## config.mk

```make
export PLATFORM = ihp-sg13g2
export DESIGN_NAME = bus_rr_matrix
export DESIGN_NICKNAME = d
export VERILOG_FILES = /design/src/rtl/bus_pkg.sv /design/src/rtl/bus_rr_arbit.sv /design/src/rtl/bus_rr_matrix.sv
export SDC_FILE = /design/constraint.sdc
export NUM_CORES = 1
export LEC_CHECK = 0
export BUFFER_PORTS_ARGS = -buffer_cell sg13g2_buf_1
export CORE_MARGIN = 20
export CORE_UTILIZATION = 31
export DETAILED_ROUTE_END_ITERATION = 16
export MAX_ROUTING_LAYER = Metal4
export PLACE_DENSITY = 0.94
export SLEW_MARGIN = 15
export SYNTH_ARGS = -nofsm -noshare
export SYNTH_HDL_FRONTEND = slang
export SYNTH_SLANG_ARGS = --single-unit
```

## constraint.sdc

```tcl
create_clock -name clk -period 1.04 [get_ports clk]
set_input_delay 0.208 -clock clk [delete_from_list [all_inputs] [get_ports clk]]
set_output_delay 0.208 -clock clk [all_outputs]
set_load 0.02 [all_outputs]
```

## src/rtl/bus_pkg.sv

```systemverilog
// rtl/bus_pkg.sv - shared constants and helpers for the round-robin bus matrix
// Contents: default widths, default two-slave address map, arbiter state type,
//           round-robin next-owner search, lowest-set-bit one-hot.
package bus_pkg;

    localparam int DEF_AW = 16;
    localparam int DEF_DW = 64;

    // Slave 1 at 0x01xx, slave 0 at 0x00xx.
    localparam logic [2*DEF_AW-1:0] DEF_SLAVE_BASE = {16'h0100, 16'h0000};
    localparam logic [2*DEF_AW-1:0] DEF_SLAVE_MASK = {16'hFF00, 16'hFF00};

    typedef enum logic {
        ARB_IDLE = 1'b0,
        ARB_OWN  = 1'b1
    } arb_state_t;

    // First requester scanning last+1, last+2, ... modulo n; -1 when none.
    // The scan wraps back to 'last' itself as the final candidate.
    function automatic int rr_pick(input logic [7:0] req, input int last, input int n);
        int idx;
        int found;
        found = -1;
        for (int i = 1; i <= 8; i++) begin
            if (i <= n && found < 0) begin
                idx = (last + i) % n;
                if (req[3'(idx)]) begin
                    found = idx;
                end
            end
        end
        return found;
    endfunction

    // Isolates the lowest set bit (two's complement trick).
    function automatic logic [7:0] lsb_onehot(input logic [7:0] v);
        return v & (~v + 8'd1);
    endfunction

endpackage

```

## src/rtl/bus_rr_arbit.sv

```systemverilog
// rtl/bus_rr_arbit.sv - registered round-robin arbiter, non-preemptive
// Ports: clk, reset (sync, active-high), m_req[N_MASTER] requests in,
//        m_grant[N_MASTER] one-hot (or zero) grant out, decoded from registered state.
module bus_rr_arbit
    import bus_pkg::*;
#(
    parameter int N_MASTER = 2
) (
    input  logic                clk,
    input  logic                reset,
    input  logic [N_MASTER-1:0] m_req,
    output logic [N_MASTER-1:0] m_grant
);

    localparam int IW = (N_MASTER > 1) ? $clog2(N_MASTER) : 1;

    arb_state_t    state, state_n;
    logic [IW-1:0] owner, owner_n;
    logic [IW-1:0] last_owner, last_owner_n;
    int            pick;

    always_ff @(posedge clk) begin
        if (reset) begin
            state      <= ARB_IDLE;
            owner      <= '0;
            last_owner <= IW'(N_MASTER - 1);
        end else begin
            state      <= state_n;
            owner      <= owner_n;
            last_owner <= last_owner_n;
        end
    end

    always_comb begin
        state_n      = state;
        owner_n      = owner;
        last_owner_n = last_owner;
        pick         = -1;
        case (state)
            ARB_IDLE: begin
                pick = rr_pick(8'(m_req), int'(last_owner), N_MASTER);
                if (pick >= 0) begin
                    state_n = ARB_OWN;
                    owner_n = IW'(pick);
                end
            end
            ARB_OWN: begin
                // Release only on a dropped request; hand over directly to the
                // next requester so ownership changes cost no dead cycle.
                if (!m_req[owner]) begin
                    last_owner_n = owner;
                    pick = rr_pick(8'(m_req), int'(owner), N_MASTER);
                    if (pick >= 0) begin
                        owner_n = IW'(pick);
                    end else begin
                        state_n = ARB_IDLE;
                    end
                end
            end
            default: state_n = ARB_IDLE;
        endcase
    end

    always_comb begin
        m_grant = '0;
        if (state == ARB_OWN) begin
            m_grant[owner] = 1'b1;
        end
    end

endmodule

```

## src/rtl/bus_rr_matrix.sv

```systemverilog
// rtl/bus_rr_matrix.sv - N-master / N-slave shared bus with round-robin arbitration
// Ports: clk, reset (sync, active-high);
//        masters: m_req, m_wr, m_addr, m_dout in; m_grant, m_din, m_err out;
//        slaves:  s_sel, s_addr, s_wr, s_din out; s_dout in.
module bus_rr_matrix
    import bus_pkg::*;
#(
    parameter int                      N_MASTER   = 2,
    parameter int                      N_SLAVE    = 2,
    parameter int                      AW         = DEF_AW,
    parameter int                      DW         = DEF_DW,
    parameter logic [N_SLAVE*AW-1:0]   SLAVE_BASE = DEF_SLAVE_BASE,
    parameter logic [N_SLAVE*AW-1:0]   SLAVE_MASK = DEF_SLAVE_MASK
) (
    input  logic                   clk,
    input  logic                   reset,
    input  logic [N_MASTER-1:0]    m_req,
    input  logic [N_MASTER-1:0]    m_wr,
    input  logic [N_MASTER*AW-1:0] m_addr,
    input  logic [N_MASTER*DW-1:0] m_dout,
    output logic [N_MASTER-1:0]    m_grant,
    output logic [DW-1:0]          m_din,
    output logic                   m_err,
    output logic [N_SLAVE-1:0]     s_sel,
    output logic [AW-1:0]          s_addr,
    output logic                   s_wr,
    output logic [DW-1:0]          s_din,
    input  logic [N_SLAVE*DW-1:0]  s_dout
);

    logic               grant_any;
    logic [N_SLAVE-1:0] hit;
    logic               unmapped;
    logic [N_SLAVE-1:0] rd_sel;
    logic               rd_err;

    bus_rr_arbit #(
        .N_MASTER (N_MASTER)
    ) u_arbit (
        .clk     (clk),
        .reset   (reset),
        .m_req   (m_req),
        .m_grant (m_grant)
    );

    assign grant_any = |m_grant;

    // Owner mux; forced to zero when nobody owns the bus.
    always_comb begin
        s_addr = '0;
        s_wr   = 1'b0;
        s_din  = '0;
        for (int k = 0; k < N_MASTER; k++) begin
            if (m_grant[k]) begin
                s_addr = m_addr[k*AW +: AW];
                s_wr   = m_wr[k];
                s_din  = m_dout[k*DW +: DW];
            end
        end
    end

    always_comb begin
        hit = '0;
        for (int i = 0; i < N_SLAVE; i++) begin
            hit[i] = grant_any && ((s_addr & SLAVE_MASK[i*AW +: AW]) == SLAVE_BASE[i*AW +: AW]);
        end
    end

    // Overlapping regions resolve to the lowest slave index.
    assign s_sel    = N_SLAVE'(lsb_onehot(8'(hit)));
    assign unmapped = grant_any & ~|hit;

    always_ff @(posedge clk) begin
        if (reset) begin
            rd_sel <= '0;
            rd_err <= 1'b0;
        end else begin
            rd_sel <= s_sel & ~{N_SLAVE{s_wr}};
            rd_err <= unmapped;
        end
    end

    always_comb begin
        m_din = '0;
        for (int i = 0; i < N_SLAVE; i++) begin
            if (rd_sel[i]) begin
                m_din = m_din | s_dout[i*DW +: DW];
            end
        end
    end

    assign m_err = rd_err;

endmodule

```

==> run summary <==
The mean instance size in the synthesized netlist is 9.05 µm². Setup violations remaining at the end of the flow were counted as 93. The delay of the slowest cell on the worst path was 0.23 ns; the number of stages on the worst setup path was 6. The tools report the clock insertion delay at the later pin of the skew report as 0.16 ns.

The run finished, with violations left. The via count of the first global-routing pass was 4722. The buffer depth of the longest clock path is 2.

Yosys attributes the largest share of cell area to sg13g2_a21oi_1 (18%), sg13g2_a22oi_1 (18%), sg13g2_nand2b_1 (17%). The total power draw is 2.21 mW. The fraction of synthesized cell area taken by the top area cell type was 18.2%. For the final wirelength, the log shows 34100 µm. The number of cells on the worst reg-to-reg path is 8. The final reports fail on setup timing.

The tightest min-delay check is of the in -> reg type. The analysis attributes to cell leakage a power of 301 nW. The worst setup path is launched from a flop. In this run the critical register-to-register path is launched from u_arbit.owner$_SDFFE_PP0P_. Across the VDD grid, the largest voltage drop is 0.00671 V. The worst endpoint data arrival time was 1.06 ns. The number of antenna diodes in the final layout is 0.

The worst path setup slack after routing is -0.233 ns. The setup path with the least slack is of type reg -> out. The count of placed standard cells in the final layout, fillers left out is 965. In this run the clock root is driven by a sg13g2_buf_4. The run gives 0 as the number of hold violations in the final report. The post-detailed-placement cell area is 7880 µm².

Together, buffers and inverters on the worst path number 4. After detailed routing, the average wire length per cell comes to 35.3 µm. The number of max-fanout violations in the final report was 0. For this design, the slowest cell found on the critical path is sg13g2_dfrbpq_2.

After detailed placement, the design holds a cell count of 952. Summing all multi-input logic gate instances after layout gives 3300 µm². The logs give 299 µm² for the sequential cell area and 39900 µm for the wire length of the first global-routing pass.

Summed over all instances, the cell type with the most area after synthesis is sg13g2_a21oi_1. Clock buffer count from CTS: 3. Traced cell by cell, the critical path runs through buf_8 > buf_16 > buf_1 > nand2_1 > a21oi_1 > buf_2. The floorplan has 29 rows. The final routed DRC violation total is 0, and the deepest level of the CTS H-tree is 1.

In this run the horizontal extent of the chip is 155 µm. The routability congestion estimate from global placement is 0.932, and the share of final-layout standard cells stronger than drive strength 1 is 28.6%. The vertical extent of the die came out at 155 µm. During placement, the flow inserted port buffers numbering 443. For the pin with the worst max-slew slack, the measured transition is 0.195 ns.

For this run, the share of the core covered by cells in the final layout is 80.0%. Most repeated cell in the gate-level netlist after synthesis: sg13g2_nand2_1. The detailed router finished its first iteration with 727 violations.

In the finished design, the share of the clock period the worst path needs comes to 122%. Counting I/O delays and the setup requirement, the final critical path takes 1.27 ns. The I/O pin count is 444. The post-synthesis to final-layout area growth is 145%. The largest driver fanout on the critical path came out at 8. Clock-pin slew was measured on the worst setup and hold paths at 0.03 ns. Counting the fill cells in the layout gives 444. The post-synthesis sequential element count is 6, and the area of the mapped netlist is 4100 µm². The worst setup path is captured at a primary output. TritonCTS built the clock tree. Cts-stage hold buffer count: 0. Power spread over the standard cell area amounts to 220 nW/µm².

Worst clock skew: 0.000535 ns. The first detailed-routing pass ran for 4 iterations. The critical path required time was 0.83 ns.

Synthesis warning total: 1. For this configuration, the core starts out at a cell density of 32.6%. The launch point of the critical path was u_arbit.owner$_SDFFE_PP0P_.

The logs give -0.04 ns for the worst setup slack for register-to-register paths and 92.2% for the worst max-slew margin expressed relative to the limit. The cell count after synthesis came out at 453. The run gives 786 MHz as the maximum frequency from static timing analysis. Entering global routing, the biggest net connects 9 pins.

The final layout contains 1261 nets. The tool flagged a number of max-cap violations equal to 0. The die covers 24000 µm². Among all flip-flop cells after synthesis, the most frequent one is sg13g2_dfrbpq_1.

The commonest cells after synthesis are sg13g2_nand2_1 (84), sg13g2_a21oi_1 (82), sg13g2_nand2b_1 (79), sg13g2_inv_1 (68), sg13g2_a22oi_1 (67). The number of slew-limit violations in the final report is 0. Family with the most delay on the worst path: buffers and inverters. The flow inserted 0 tap cells.

The total overflow left after global routing is 0. Global routing used 21.6% of the available tracks. The critical path capture point was s_din[38]. Detail-routed via count per cell: 5.93.

The logs give 25000 µm for the half-perimeter wire length of the detailed placement result and 6 for the total number of clock tree sinks. The synthesized netlist contains 23 unique library cells. Setup repair after global routing could not meet its margin everywhere.

Summing the sequential cell areas from Yosys gives 7.18% of the chip area. The tightest hold path in the finished design has a slack of 0.240 ns. The logs give 5721 for the overall via count from detail_route and 12600 µm² for the area inside the core boundary. The number of antenna-violating nets in the routed design is 0. The endpoint identified for the worst register-to-register timing path is rd_sel[0]$_SDFF_PP0_. The tools report the number of antenna violations at the first check in global routing as 0. Total non-filler cell area in the finished layout: 10100 µm².
-- timing repair --
item,in CTS,in global routing
setup endpoints to repair,145,146
pin swaps,24,33
gates resized for setup,195,144
gates cloned,0,0
setup buffers,5,8
-- logic make-up after synthesis --
| kind of cell | synth area share [%] |
|---|---|
| and+or+nand+nor | 36.4 |
| muxes | 1.33 |
| other | 0.177 |
| AOI/OAI and AO/OA | 36.6 |
| DFF | 7.18 |
| buffers and inverters | 18.3 |
-- power breakdown --
part | switching (mW) | internal [mW]
Combinational | 0.819 | 0.892
Sequential | 0.00984 | 0.329
Clock | 0.0542 | 0.105
Total | 0.883 | 1.33
-- cells in the final DEF, fill, tap and decap left out, drive strengths merged --
master  netlist  final
nor2          1      1
nand2b       79     79
o21ai         3      3
nand3         1      1
nor2b         1      1
nor4          1      1
nor3          4      4
tiehi         1      6
buf          42    549
inv          69     69
or4           1      1
dfrbpq        6      6
nand2        85     85
or2           3      3
a21oi        82     82
a22oi        67     67
mux2          3      3
and2          4      4
-- area by class of cell --
type	count	area share, %
multi-input combinational	335	32.9
tie	6	0.433
clock buffer	3	0.433
inverter	69	3.77
sequential	6	2.98
timing repair buffer	546	59.5
-- layer usage --
layer   vias to the layer above  routed length, µm  global-route usage, %
Metal3                      577              15700                   24.9
Metal5                        -                  0                      -
Metal4                        0               4080                   1.71
Metal1                     2513                  -                      -
Metal2                     2631              14300                   37.0
-- sequential cells by signal (all words and copies together) (netlist names) --
| register | count |
|---|---|
| u_arbit.last_owner | 1 |
| u_arbit.owner | 1 |
| u_arbit.state | 1 |
| m_err | 1 |
| rd_sel | 2 |
-- worst min-delay path by stage --
stage	slack, ns	cells past startpoint	to	startpoint
after floorplan	0.26	1	u_arbit.state$_SDFF_PP0_	reset
after global placement	0.32	2	u_arbit.last_owner$_SDFFE_PP1P_	u_arbit.last_owner$_SDFFE_PP1P_
after detailed placement	0.32	2	u_arbit.last_owner$_SDFFE_PP1P_	u_arbit.last_owner$_SDFFE_PP1P_
after CTS	0.23	2	u_arbit.state$_SDFF_PP0_	reset
after global routing	0.26	2	u_arbit.state$_SDFF_PP0_	reset
final	0.24	2	u_arbit.state$_SDFF_PP0_	reset
-- per-stage QoR --
stage | setup slack, ns | TNS, ns
after floorplan | 0.00114 | 0
after global placement | -0.0706 | -0.476
after detailed placement | -0.0936 | -1.39
after CTS | -0.176 | -8.93
after global routing | -0.278 | -14.63
final | -0.233 | -9.75
No activity file was read; power rests on OpenSTA's default activity.
